Note: the PDK is modified. The flow below ran on IHP SG13G2 with a modified .lib file, in which the cells' delays, pin capacitances and power were randomly rescaled. The results are therefore not those of the original IHP SG13G2. The other PDK files (.lef, .gds, wire RC) are unchanged.

`config.mk`:
```
export PLATFORM = ihp-sg13g2
export DESIGN_NAME = reception_module
export DESIGN_NICKNAME = d
export VERILOG_FILES = /design/src/rtl/reception_module.sv
export SDC_FILE = /design/constraint.sdc
export NUM_CORES = 1
export LEC_CHECK = 0
export BUFFER_PORTS_ARGS = -buffer_cell sg13g2_buf_2
export CAP_MARGIN = 20
export CORE_UTILIZATION = 61
export CTS_CLUSTER_DIAMETER = 80
export CTS_CLUSTER_SIZE = 7
export DETAILED_ROUTE_END_ITERATION = 10
export LIB_FILES = /design/modified/sg13g2_stdcell_typ_1p20V_25C.lib
export PLACE_DENSITY_LB_ADDON = 0.2
export SKIP_CTS_REPAIR_TIMING = 1
export SYNTH_ARGS = -nofsm -noshare
export SYNTH_HDL_FRONTEND = slang
export SYNTH_SLANG_ARGS = --single-unit
```
`constraint.sdc`:
```
create_clock -name clk_i -period 1.4 [get_ports clk_i]
set_input_delay 0.14 -clock clk_i [delete_from_list [all_inputs] [get_ports clk_i]]
set_output_delay 0.14 -clock clk_i [all_outputs]
set_load 0.05 [all_outputs]
```
`src/rtl/reception_module.sv`:
```
// reception_module: serial word receiver. Bits arrive MSB first on sda_i and are
// sampled on each rising edge of the asynchronous scl_i while en_i frames the
// transfer. Each completed word is held on data_o until the consumer acks it.
//
// Build option: define RECEPTION_MODULE_SYNC2_EN to use a two-flop synchronizer
// per input (S = 2). The default build uses one register stage (S = 1). The only
// visible difference is that valid_o rises one cycle later.
//
// Ports
//   clk_i      system clock, rising edge
//   reset_i    synchronous active-high reset
//   en_i       line enable, high while a frame is in progress (async)
//   sda_i      serial data, MSB first (async)
//   scl_i      serial clock from the transmitter (async)
//   ack_i      consumer acknowledge of the held word
//   data_o     last completed word
//   valid_o    data_o holds an unacknowledged word
//   busy_o     a frame is being received
//   overrun_o  one-cycle pulse: a completed word was dropped
//   err_o      one-cycle pulse: frame aborted mid-word
module reception_module #(
  parameter int unsigned DATA_WIDTH = 8
) (
  input  logic                  clk_i,
  input  logic                  reset_i,
  input  logic                  en_i,
  input  logic                  sda_i,
  input  logic                  scl_i,
  input  logic                  ack_i,
  output logic [DATA_WIDTH-1:0] data_o,
  output logic                  valid_o,
  output logic                  busy_o,
  output logic                  overrun_o,
  output logic                  err_o
);

  localparam int unsigned CntW = $clog2(DATA_WIDTH) + 1;

`ifdef RECEPTION_MODULE_SYNC2_EN
  localparam int unsigned SyncDepth = 2;
`else
  localparam int unsigned SyncDepth = 1;
`endif

  typedef enum logic [1:0] {StIdle, StRecv, StDone} state_e;

  state_e                state_q, state_d;
  logic [SyncDepth-1:0]  en_sync_q, sda_sync_q, scl_sync_q;
  logic                  scl_dly_q;
  logic [CntW-1:0]       cnt_q, cnt_d;
  logic [DATA_WIDTH-1:0] shift_q, shift_d;
  logic [DATA_WIDTH-1:0] data_q, data_d;
  logic                  valid_q, valid_d;
  logic                  overrun_q, overrun_d;
  logic                  err_q, err_d;

  logic en_s, sda_s, scl_s, scl_rise;

  assign en_s     = en_sync_q[SyncDepth-1];
  assign sda_s    = sda_sync_q[SyncDepth-1];
  assign scl_s    = scl_sync_q[SyncDepth-1];
  // One detection per scl edge, however long scl stays high.
  assign scl_rise = scl_s & ~scl_dly_q;

  always_ff @(posedge clk_i) begin
    if (reset_i) begin
      en_sync_q  <= '0;
      sda_sync_q <= '0;
      scl_sync_q <= '0;
      scl_dly_q  <= 1'b0;
      state_q    <= StIdle;
      cnt_q      <= '0;
      shift_q    <= '0;
      data_q     <= '0;
      valid_q    <= 1'b0;
      overrun_q  <= 1'b0;
      err_q      <= 1'b0;
    end else begin
      // Truncating cast keeps the low SyncDepth bits: shift in at bit 0.
      en_sync_q  <= SyncDepth'({en_sync_q, en_i});
      sda_sync_q <= SyncDepth'({sda_sync_q, sda_i});
      scl_sync_q <= SyncDepth'({scl_sync_q, scl_i});
      scl_dly_q  <= scl_s;
      state_q    <= state_d;
      cnt_q      <= cnt_d;
      shift_q    <= shift_d;
      data_q     <= data_d;
      valid_q    <= valid_d;
      overrun_q  <= overrun_d;
      err_q      <= err_d;
    end
  end

  always_comb begin
    state_d   = state_q;
    cnt_d     = cnt_q;
    shift_d   = shift_q;
    data_d    = data_q;
    valid_d   = valid_q;
    overrun_d = 1'b0;
    err_d     = 1'b0;

    if (ack_i && valid_q) begin
      valid_d = 1'b0;
    end

    unique case (state_q)
      StIdle: begin
        if (en_s) begin
          state_d = StRecv;
          cnt_d   = '0;
          shift_d = '0;
        end
      end
      StRecv: begin
        if (cnt_q == CntW'(DATA_WIDTH)) begin
          // Word complete: it is delivered even if en drops now.
          state_d = StDone;
          cnt_d   = '0;
        end else if (!en_s) begin
          // en falling beats a coincident scl edge; partial bits are dropped.
          state_d = StIdle;
          err_d   = (cnt_q != '0);
          cnt_d   = '0;
          shift_d = '0;
        end else if (scl_rise) begin
          shift_d = DATA_WIDTH'({shift_q, sda_s});
          cnt_d   = cnt_q + 1'b1;
        end
      end
      StDone: begin
        // An ack in this very cycle frees the slot, so the new word is loaded.
        if (!valid_q || ack_i) begin
          data_d  = shift_q;
          valid_d = 1'b1;
        end else begin
          overrun_d = 1'b1;
        end
        if (en_s) begin
          state_d = StRecv;
          shift_d = '0;
        end else begin
          state_d = StIdle;
        end
      end
      default: state_d = StIdle;
    endcase
  end

  assign data_o    = data_q;
  assign valid_o   = valid_q;
  assign busy_o    = (state_q == StRecv);
  assign overrun_o = overrun_q;
  assign err_o     = err_q;

endmodule

```
`ihp-sg13g2_excerpts/config.mk`:
```
# Excerpt of ihp-sg13g2/config.mk
# The design's config.mk overrides what is set with ?=.
export DONT_USE_CELLS += \
sg13g2_lgcp_1 \
sg13g2_sighold \
sg13g2_slgcp_1 \
sg13g2_dfrbp_2
export MIN_ROUTING_LAYER    ?= Metal2
export MAX_ROUTING_LAYER    ?= Metal5
```
`ihp-sg13g2_excerpts/tech.lef`:
```
# Excerpt of ihp-sg13g2/lef/sg13g2_tech.lef
LAYER Metal2
  TYPE ROUTING ;
  DIRECTION VERTICAL ;
  PITCH 0.48 ;
  WIDTH 0.20 ;
END Metal2
LAYER Metal3
  TYPE ROUTING ;
  DIRECTION HORIZONTAL ;
  PITCH 0.42 ;
  WIDTH 0.20 ;
END Metal3
LAYER Metal4
  TYPE ROUTING ;
  DIRECTION VERTICAL ;
  PITCH 0.48 ;
  WIDTH 0.20 ;
END Metal4
LAYER Metal5
  TYPE ROUTING ;
  DIRECTION HORIZONTAL ;
  PITCH 0.42 ;
  WIDTH 0.20 ;
END Metal5
# Excerpt of ihp-sg13g2/lef/sg13g2_stdcell.lef
SITE CoreSite
  CLASS CORE ;
  SIZE 0.48 BY 3.78 ;
END CoreSite
```
`ihp-sg13g2_excerpts/setRC.tcl`:
```
# Excerpt of ihp-sg13g2/setRC.tcl
# kohm/um and pF/um, for estimates until the routed wires are extracted.
set_layer_rc -layer Metal2 -resistance 2.53519E-03 -capacitance 1.69121E-04
set_layer_rc -layer Metal3 -resistance 1.54329E-03 -capacitance 1.82832E-04
set_layer_rc -layer Metal4 -resistance 6.31424E-04 -capacitance 1.66454E-04
set_layer_rc -layer Metal5 -resistance 6.84051E-04 -capacitance 8.57431E-05
set_wire_rc -signal -resistance 2.07259E-03 -capacitance 1.73072E-04
set_wire_rc -clock -resistance 2.48603E-03 -capacitance 1.44812E-04
```
`ihp-sg13g2_excerpts/modified/cells.lib`:
```
/* modified .lib: these are not the original PDK's values */
/* Excerpt of the modified library that the flow read. It holds, for a selection of cell families,
   the type with the most total area after synthesis. It also covers part of the worst setup path
   after layout. Delay tables are given for some arcs of that path, cut to the rows and columns near
   its slews and loads. Where several tables fit an arc's edges, the slowest sets its delay; tables
   that set no delay on this path are left out. Further tables are examples, with their first few
   index points only. Everything else is left out. */
/* /design/modified/sg13g2_stdcell_typ_1p20V_25C.lib (modified) */
library (sg13g2_stdcell_typ_1p20V_25C) {
  delay_model : table_lookup;
  capacitive_load_unit (1,pf);
  leakage_power_unit : "1pW";
  time_unit : "1ns";
  voltage_unit : "1V";
  nom_voltage : 1.2;
  power_lut_template (POWER_7x7ds1) {
    variable_1 : input_transition_time;
    variable_2 : total_output_net_capacitance;
  }
  lu_table_template (TIMING_DELAY_7x7ds1) {
    variable_1 : input_net_transition;
    variable_2 : total_output_net_capacitance;
  }
  power_lut_template (passive_POWER_7x1ds1) {
    variable_1 : input_transition_time;
  }
  cell (sg13g2_a21oi_1) {
    area : 9.072;
    cell_leakage_power : 103.029;
    pin (Y) {
      direction : "output";
      function : "!((A1*A2)+B1)";
    }
    pin (A1) {
      direction : "input";
      capacitance : 0.00301392;
      rise_capacitance : 0.00298592;
      fall_capacitance : 0.00304192;
    }
    pin (A2) {
      direction : "input";
      capacitance : 0.00304949;
      rise_capacitance : 0.00309582;
      fall_capacitance : 0.00300316;
    }
    pin (B1) {
      direction : "input";
      capacitance : 0.00287829;
      rise_capacitance : 0.0029488;
      fall_capacitance : 0.00280779;
    }
  }
  cell (sg13g2_a221oi_1) {
    area : 14.5152;
    pin (Y) {
      direction : "output";
      function : "!((A1*A2)+(B1*B2)+C1)";
      timing () {
        related_pin : "B1";
        timing_sense : negative_unate;
        timing_type : combinational;
        when : "(A1 * !A2 * B2 * !C1)";
        cell_rise (TIMING_DELAY_7x7ds1) {
          index_1 ("0.0186, 0.0966, 0.174");
          index_2 ("0.0234, 0.039");
          values ( \
            "0.296232, 0.433787", \
            "0.32595, 0.464102", \
            "0.351917, 0.490416" \
          );
        }
      }
    }
    pin (A1) {
      direction : "input";
      capacitance : 0.00296655;
      rise_capacitance : 0.00294125;
      fall_capacitance : 0.00299185;
    }
    pin (A2) {
      direction : "input";
      capacitance : 0.00300247;
      rise_capacitance : 0.00305076;
      fall_capacitance : 0.00295419;
    }
    pin (B1) {
      direction : "input";
      capacitance : 0.00292453;
      rise_capacitance : 0.00291621;
      fall_capacitance : 0.00293285;
    }
    pin (B2) {
      direction : "input";
      capacitance : 0.00302059;
      rise_capacitance : 0.00308525;
      fall_capacitance : 0.00295594;
    }
    pin (C1) {
      direction : "input";
      capacitance : 0.0028559;
      rise_capacitance : 0.00293337;
      fall_capacitance : 0.00277843;
    }
  }
  cell (sg13g2_and2_1) {
    area : 9.072;
    cell_leakage_power : 145.867;
    pin (X) {
      direction : "output";
      function : "(A*B)";
      timing () {
        related_pin : "A";
        timing_sense : positive_unate;
        timing_type : combinational;
        cell_rise (TIMING_DELAY_7x7ds1) {
          index_1 ("0.0186, 0.0966");
          index_2 ("0.001, 0.0234");
          values ( \
            "0.0662975, 0.135082", \
            "0.0984872, 0.168245" \
          );
        }
      }
    }
    pin (A) {
      direction : "input";
      capacitance : 0.00282224;
      rise_capacitance : 0.00282425;
      fall_capacitance : 0.00282022;
    }
    pin (B) {
      direction : "input";
      capacitance : 0.00281509;
      rise_capacitance : 0.00287434;
      fall_capacitance : 0.00275584;
    }
  }
  cell (sg13g2_buf_1) {
    area : 7.2576;
    cell_leakage_power : 121.349;
    pin (X) {
      direction : "output";
      function : "A";
      timing () {
        related_pin : "A";
        timing_sense : positive_unate;
        timing_type : combinational;
        cell_rise (TIMING_DELAY_7x7ds1) {
          index_1 ("0.0186, 0.0966, 0.174");
          index_2 ("0.001, 0.0234");
          values ( \
            "0.0501979, 0.116468", \
            "0.083804, 0.15072", \
            "0.104826, 0.172487" \
          );
        }
      }
    }
    pin (A) {
      direction : "input";
      capacitance : 0.0026029;
      rise_capacitance : 0.00263664;
      fall_capacitance : 0.00256916;
    }
  }
  cell (sg13g2_dfrbpq_1) {
    area : 48.9888;
    cell_leakage_power : 903.613;
    pin (Q) {
      direction : "output";
      function : "IQ";
      timing () {
        related_pin : "CLK";
        timing_sense : non_unate;
        timing_type : rising_edge;
        cell_rise (TIMING_DELAY_7x7ds1) {
          index_1 ("0.0186, 0.0966");
          index_2 ("0.0234, 0.039");
          values ( \
            "0.157305, 0.188059", \
            "0.184388, 0.215225" \
          );
        }
      }
    }
    pin (CLK) {
      direction : "input";
      capacitance : 0.0026035;
      rise_capacitance : 0.00279119;
      fall_capacitance : 0.00238453;
      internal_power () {
        rise_power (passive_POWER_7x1ds1) {
          index_1 ("0.0186, 0.0966, 0.174");
          values ( \
            "0.00905838, 0.00874161, 0.00876326" \
          );
        }
      }
    }
    pin (D) {
      direction : "input";
      capacitance : 0.00133444;
      rise_capacitance : 0.00132496;
      fall_capacitance : 0.00134394;
    }
    pin (RESET_B) {
      direction : "input";
      capacitance : 0.00478146;
      rise_capacitance : 0.00479079;
      fall_capacitance : 0.00477368;
    }
    ff (IQ,IQN) {
      clear : "RESET_B'";
      clocked_on : "CLK";
      next_state : "D";
    }
  }
  cell (sg13g2_inv_1) {
    area : 5.4432;
    cell_leakage_power : 106.475;
    pin (Y) {
      direction : "output";
      function : "!(A)";
      timing () {
        related_pin : "A";
        timing_sense : negative_unate;
        timing_type : combinational;
        cell_rise (TIMING_DELAY_7x7ds1) {
          index_1 ("0.0186, 0.0966, 0.174");
          index_2 ("0.001, 0.0234, 0.039");
          values ( \
            "0.0242663, 0.100178, 0.151202", \
            "0.0470034, 0.150307, 0.203364", \
            "0.058362, 0.190015, 0.24926" \
          );
        }
      }
    }
    pin (A) {
      direction : "input";
      capacitance : 0.00335492;
      rise_capacitance : 0.00341546;
      fall_capacitance : 0.00329438;
    }
  }
  cell (sg13g2_mux2_1) {
    area : 18.144;
    cell_leakage_power : 216.778;
    pin (X) {
      direction : "output";
      function : "(!S*A0)+(S*A1)";
      timing () {
        related_pin : "A0";
        timing_sense : positive_unate;
        timing_type : combinational;
        cell_rise (TIMING_DELAY_7x7ds1) {
          index_1 ("0.0186, 0.0966");
          index_2 ("0.001, 0.0234");
          values ( \
            "0.0544337, 0.103091", \
            "0.0789026, 0.127789" \
          );
        }
      }
      internal_power () {
        related_pin : "S";
        rise_power (POWER_7x7ds1) {
          index_1 ("0.0186, 0.0966");
          index_2 ("0.001, 0.0234, 0.039");
          values ( \
            "0.00934907, 0.00974109, 0.00976942", \
            "0.00925499, 0.00962713, 0.00968728" \
          );
        }
      }
    }
    pin (A0) {
      direction : "input";
      capacitance : 0.00289177;
      rise_capacitance : 0.00293593;
      fall_capacitance : 0.0028476;
    }
    pin (A1) {
      direction : "input";
      capacitance : 0.00299999;
      rise_capacitance : 0.00304398;
      fall_capacitance : 0.00295601;
    }
    pin (S) {
      direction : "input";
      capacitance : 0.00525232;
      rise_capacitance : 0.00530045;
      fall_capacitance : 0.00520419;
    }
  }
  cell (sg13g2_nand2_1) {
    area : 7.2576;
    cell_leakage_power : 134.055;
    pin (Y) {
      direction : "output";
      function : "!(A*B)";
      timing () {
        related_pin : "A";
        timing_sense : negative_unate;
        timing_type : combinational;
        cell_rise (TIMING_DELAY_7x7ds1) {
          index_1 ("0.0186, 0.0966, 0.174");
          index_2 ("0.001, 0.0234, 0.039");
          values ( \
            "0.0222636, 0.0851231, 0.127494", \
            "0.0428315, 0.126923, 0.170805", \
            "0.0530957, 0.160042, 0.209165" \
          );
        }
      }
    }
    pin (A) {
      direction : "input";
      capacitance : 0.00308795;
      rise_capacitance : 0.00313257;
      fall_capacitance : 0.00304332;
    }
    pin (B) {
      direction : "input";
      capacitance : 0.00318659;
      rise_capacitance : 0.00331275;
      fall_capacitance : 0.00306041;
    }
  }
  cell (sg13g2_nor2b_1) {
    area : 9.072;
    cell_leakage_power : 119.837;
    pin (Y) {
      direction : "output";
      function : "!(A+!B_N)";
      internal_power () {
        related_pin : "B_N";
        rise_power (POWER_7x7ds1) {
          index_1 ("0.0186, 0.0966, 0.174");
          index_2 ("0.001, 0.0234, 0.039");
          values ( \
            "0.00567559, 0.00589316, 0.00587763", \
            "0.00554599, 0.00582448, 0.00594634", \
            "0.00550261, 0.0057584, 0.00576728" \
          );
        }
      }
    }
    pin (A) {
      direction : "input";
      capacitance : 0.00344971;
      rise_capacitance : 0.00353691;
      fall_capacitance : 0.0033625;
    }
    pin (B_N) {
      direction : "input";
      capacitance : 0.0026738;
      rise_capacitance : 0.00270943;
      fall_capacitance : 0.00263817;
    }
  }
  cell (sg13g2_nor3_1) {
    area : 9.072;
    pin (Y) {
      direction : "output";
      function : "!(A+B+C)";
      timing () {
        related_pin : "A";
        timing_sense : negative_unate;
        timing_type : combinational;
        cell_fall (TIMING_DELAY_7x7ds1) {
          index_1 ("0.174, 0.3294, 0.6408, 1.263");
          index_2 ("0.001, 0.0234");
          values ( \
            "0.0875542, 0.182817", \
            "0.116213, 0.244862", \
            "0.154688, 0.335539", \
            "0.202982, 0.461762" \
          );
        }
      }
    }
    pin (A) {
      direction : "input";
      capacitance : 0.00355296;
      rise_capacitance : 0.00350475;
      fall_capacitance : 0.00360115;
    }
    pin (B) {
      direction : "input";
      capacitance : 0.00356627;
      rise_capacitance : 0.00355493;
      fall_capacitance : 0.00357762;
    }
    pin (C) {
      direction : "input";
      capacitance : 0.00342054;
      rise_capacitance : 0.00351189;
      fall_capacitance : 0.00332918;
    }
  }
  cell (sg13g2_nor3_2) {
    area : 16.3296;
    pin (Y) {
      direction : "output";
      function : "!(A+B+C)";
      timing () {
        related_pin : "C";
        timing_sense : negative_unate;
        timing_type : combinational;
        cell_fall (TIMING_DELAY_7x7ds1) {
          index_1 ("0.0186, 0.0966");
          index_2 ("0.001, 0.0468, 0.078");
          values ( \
            "0.0247649, 0.0847938, 0.123862", \
            "0.0490313, 0.137251, 0.179536" \
          );
        }
      }
    }
    pin (A) {
      direction : "input";
      capacitance : 0.00679643;
      rise_capacitance : 0.00671881;
      fall_capacitance : 0.00687405;
    }
    pin (B) {
      direction : "input";
      capacitance : 0.00678712;
      rise_capacitance : 0.00678518;
      fall_capacitance : 0.00678906;
    }
    pin (C) {
      direction : "input";
      capacitance : 0.00657478;
      rise_capacitance : 0.00677692;
      fall_capacitance : 0.00637264;
    }
  }
  cell (sg13g2_o21ai_1) {
    area : 9.072;
    cell_leakage_power : 139.304;
    pin (Y) {
      direction : "output";
      function : "!((A1+A2)*B1)";
      timing () {
        related_pin : "A1";
        timing_sense : negative_unate;
        timing_type : combinational;
        cell_rise (TIMING_DELAY_7x7ds1) {
          index_1 ("0.0966, 0.174, 0.3294");
          index_2 ("0.001, 0.0234");
          values ( \
            "0.0896274, 0.24067", \
            "0.107051, 0.266739", \
            "0.131769, 0.31445" \
          );
        }
      }
    }
    pin (A1) {
      direction : "input";
      capacitance : 0.00384357;
      rise_capacitance : 0.00394917;
      fall_capacitance : 0.00373797;
    }
    pin (A2) {
      direction : "input";
      capacitance : 0.00380828;
      rise_capacitance : 0.0040214;
      fall_capacitance : 0.00359517;
    }
    pin (B1) {
      direction : "input";
      capacitance : 0.00365898;
      rise_capacitance : 0.00376157;
      fall_capacitance : 0.00355639;
    }
  }
  cell (sg13g2_or4_1) {
    area : 14.5152;
    cell_leakage_power : 146.449;
    pin (X) {
      direction : "output";
      function : "(A+B+C+D)";
      timing () {
        related_pin : "A";
        timing_sense : positive_unate;
        timing_type : combinational;
        cell_rise (TIMING_DELAY_7x7ds1) {
          index_1 ("0.0186, 0.0966, 0.174");
          index_2 ("0.001, 0.0234");
          values ( \
            "0.048636, 0.0987775", \
            "0.0796536, 0.129685", \
            "0.101087, 0.152008" \
          );
        }
      }
    }
    pin (A) {
      direction : "input";
      capacitance : 0.00328657;
      rise_capacitance : 0.0033033;
      fall_capacitance : 0.00326984;
    }
    pin (B) {
      direction : "input";
      capacitance : 0.00317138;
      rise_capacitance : 0.00321596;
      fall_capacitance : 0.00312682;
    }
    pin (C) {
      direction : "input";
      capacitance : 0.00312978;
      rise_capacitance : 0.00319452;
      fall_capacitance : 0.00306504;
    }
    pin (D) {
      direction : "input";
      capacitance : 0.00302551;
      rise_capacitance : 0.00315794;
      fall_capacitance : 0.00289307;
    }
  }
  cell (sg13g2_tiehi) {
    area : 7.2576;
    cell_leakage_power : 101.035;
    pin (L_HI) {
      direction : "output";
      function : "1";
    }
  }
}
```
The following results are with the modified .lib, not the original.
## Cells and area after synthesis, for the excerpt's cell types

Instances and area:

| library cell | count | area (um^2) |
|---|---|---|
| dfrbpq_1 | 29 | 1,420.7 |
| mux2_1 | 8 | 145.2 |
| nor2b_1 | 15 | 136.1 |
| nand2_1 | 18 | 130.6 |
| a21oi_1 | 12 | 108.9 |
| nor3_1 | 8 | 72.6 |
| or4_1 | 4 | 58.1 |
| and2_1 | 6 | 54.4 |
| o21ai_1 | 5 | 45.4 |
| buf_1 | 5 | 36.3 |
| inv_1 | 6 | 32.7 |
| a221oi_1 | 2 | 29.0 |
| nor3_2 | 1 | 16.3 |
| tiehi | 1 | 7.3 |
| types not in the excerpt (11) | 23 | 228.6 |
| total | 143 | 2,522.0 |

## Cell delays on the worst setup path of the routed design

With extracted wires. A load is pins plus wire; the timer also models wire resistance, so a delay can differ from the table's value at that load.

- Path type: reg-to-reg
- Launch clock arrival: 0.2376 ns

Arcs:

| library cell | arc | edge in and out | input wire delay (ns) | input transition (ns) | load capacitance (pF) | arc delay (ns) | arrival at the output (ns) |
|---|---|---|---|---|---|---|---|
| dfrbpq_1 | CLK to Q | rise to rise | 0.0000 | 0.0492 | 0.0291 | 0.1791 | 0.4167 |
| nor3_2 | C to Y | rise to fall | 0.0001 | 0.0878 | 0.0234 | 0.0878 | 0.5047 |
| a221oi_1 | B1 to Y | fall to rise | 0.0002 | 0.0659 | 0.0388 | 0.4498 | 0.9547 |
| nor3_1 | A to Y | rise to fall | 0.0007 | 0.5308 | 0.0047 | 0.1677 | 1.1231 |
| o21ai_1 | A1 to Y | fall to rise | 0.0000 | 0.1245 | 0.0018 | 0.1014 | 1.2245 |

- Data arrival time: 1.2245 ns
- Required time: 1.5473 ns
- Setup slack: 0.3228 ns

The following results are with the modified .lib, not the original.
==> qor.csv <==
metric,value,unit
status,"complete, no violations",
fin_skew,0.00455,ns
p_per_area,450,nW/um^2
syn_to_final_growth,17.6,%
grt_max_degree,9,
irDropWorstVdd,3.50,mV
yosysTopAreaCell,dfrbpq_1,
drt_iter0_markers,50,
yosys_warnings,1,
critPathCaptureType,flip-flop,
ys_seq_area_share,56.3,%
ant_nets,0,
tapCellCount,0,
port-buffer-count,17,
pin_count,18,
hold_path_class,in2reg,
final.fill_count,169,
rsz0062_at_grt,no,
die_h,99.3,microns
whs,0.0517,ns
power.total,1.34,mW
wl,3.66,mm
synth_cell_types,25,
cts_tree,done,
start_util,65.3,%
hpwl,2.74,mm
drv_cap,0,
critical_path_class,reg2reg,
place_area,2860,sq um
drive_gt1_share,14.5,%
setup_viol,0,
grt_pass1_wl,6.15,mm
coreArea,3860,sq um
fp-row-count,16,
finalNetCount,205,
synth.most_common_cell,dfrbpq_1,
metal4_usage,0.152,%
cts-root-buf,buf_2,
yosysTopAreaCellShare,56.3,%
cp.arrival,1.22,ns
period_share,76.9,%
hold_viol,0,
use_metal3,8.36,%
fin_area,2970,sq um
routedWlPerCell,18.3,microns
critical_path.max_fanout,8,
dieArea,9860,sq um
path_clk_slew,0.05,ns
drc_errors,0,
cts_sinks,29,
required,1.55,ns
grt.overflow.total,0,
metal2_usage,16.0,%
start_kind,flip-flop,
power.leakage,111,nW
synth_ff_type,dfrbpq_1,
gp_congestion,0.451,
grt_pass1_vias,1083,
max-slew-margin-rel,78.8,%
avgSynthCellArea,17.6,sq um
cts_buffer_depth,2,
insertion_delay,0.24,ns
vias,1067,
n_antenna_cell,0,
viasPerCell,5.34,
synth_cells,143,
antenna_found_initial,0,
drv_fanout,0,
ys_ff_latch,29,
synth_area_leaders,"dfrbpq_1 (56%), mux2_1 (5.8%), nor2b_1 (5.4%)",
die_w,99.3,microns
drtPass1Iterations,4,
tns,0,ns
period_needed,1.08,ns
gr-max-usage-layer,Metal2,
syn_area,2520,sq um
slew_violations,0,
tightest_slew,0.531,ns
ys_top_cells_by_count,"dfrbpq_1 (29), nand2_1 (18), nor2b_1 (15)",
htree_levels,3,
cts_made_buffers,9,
max_freq,0.928,GHz
grt_usage,5.87,%
## power by group
part / internal, mW / total (mW) / switching, mW
logic: 0.0258 / 0.0610 / 0.0352
clock network: 0.170 / 0.349 / 0.179
registers: 0.921 / 0.925 / 0.00449
## stage by stage
stage / worst slack, ns / cells / utilization (%)
floorplan: 0.572 / 171 / -
global placement: 0.422 / 188 / 74.2
detailed placement: 0.338 / 188 / 74.2
CTS: 0.326 / 200 / 76.8
global route: 0.209 / 200 / 76.8
finish: 0.323 / 200 / 76.8
## logic make-up (layout without fill, tap and decap cells)
group                  count (synthesis)  count (layout)  share of synthesized area, %
AOI/OAI and AO/OA                     21              21                          8.20
muxes                                  8               8                          5.76
buffers and inverters                 14              43                          4.24
other                                  1              29                         0.288
and+or+nand+nor                       70              70                          25.2
DFF                                   29              29                          56.3
## layout make-up
class	instances	area (sq um)	share of cell area, %
multi-input cells	99	987	33.3
flip-flops and latches	29	1420	47.9
clock buffers	12	103	3.49
inverters	6	32.7	1.10
repair buffers	25	212	7.16
tie cells	29	210	7.09
## cell usage in the layout, fill, tap and decap left out
cell type and count:
dfrbpq_1 29, tiehi 29, buf_2 26, nand2_1 18
nor2b_1 15, a21oi_1 12, buf_1 11, nand2b_1 9
nor3_1 8, mux2_1 8, inv_1 6, and2_1 6
o21ai_1 5, or4_1 4, nor2_1 4, a221oi_1 2
nand3b_1 1, nor3_2 1, nand2_2 1, a22oi_1 1
a21o_1 1, nand3_1 1, nor2b_2 1, nor4_1 1
## worst paths after layout
kind | to | slack, ns | cells past startpoint | from
max | cnt_q[1] | 0.32 | 4 | cnt_q[0]
min | en_s | 0.05 | 2 | en_i
max reg2reg | cnt_q[1] | 0.32 | 4 | cnt_q[0]
min reg2reg | data_o[0] | 0.24 | 2 | data_o[0]
## flip-flops by register name, summed over array words and instances (netlist names), 2 cells and up
register	count
cnt_q	4
state_q	2
shift_q	8
data_o	8
## layer usage
metal,wire [microns],vias to the layer above,share of wire (%)
Metal3,1480,12,41
Metal5,0,-,0
Metal4,55,0,1.5
Metal1,-,585,-
Metal2,2120,470,58
## critical path, cell delays in order (launching register included)
cell      delay (ns)
dfrbpq_1        0.18
nor3_2          0.09
a221oi_1        0.45
nor3_1          0.17
o21ai_1         0.10
No activity file was read; power rests on OpenSTA's default activity.
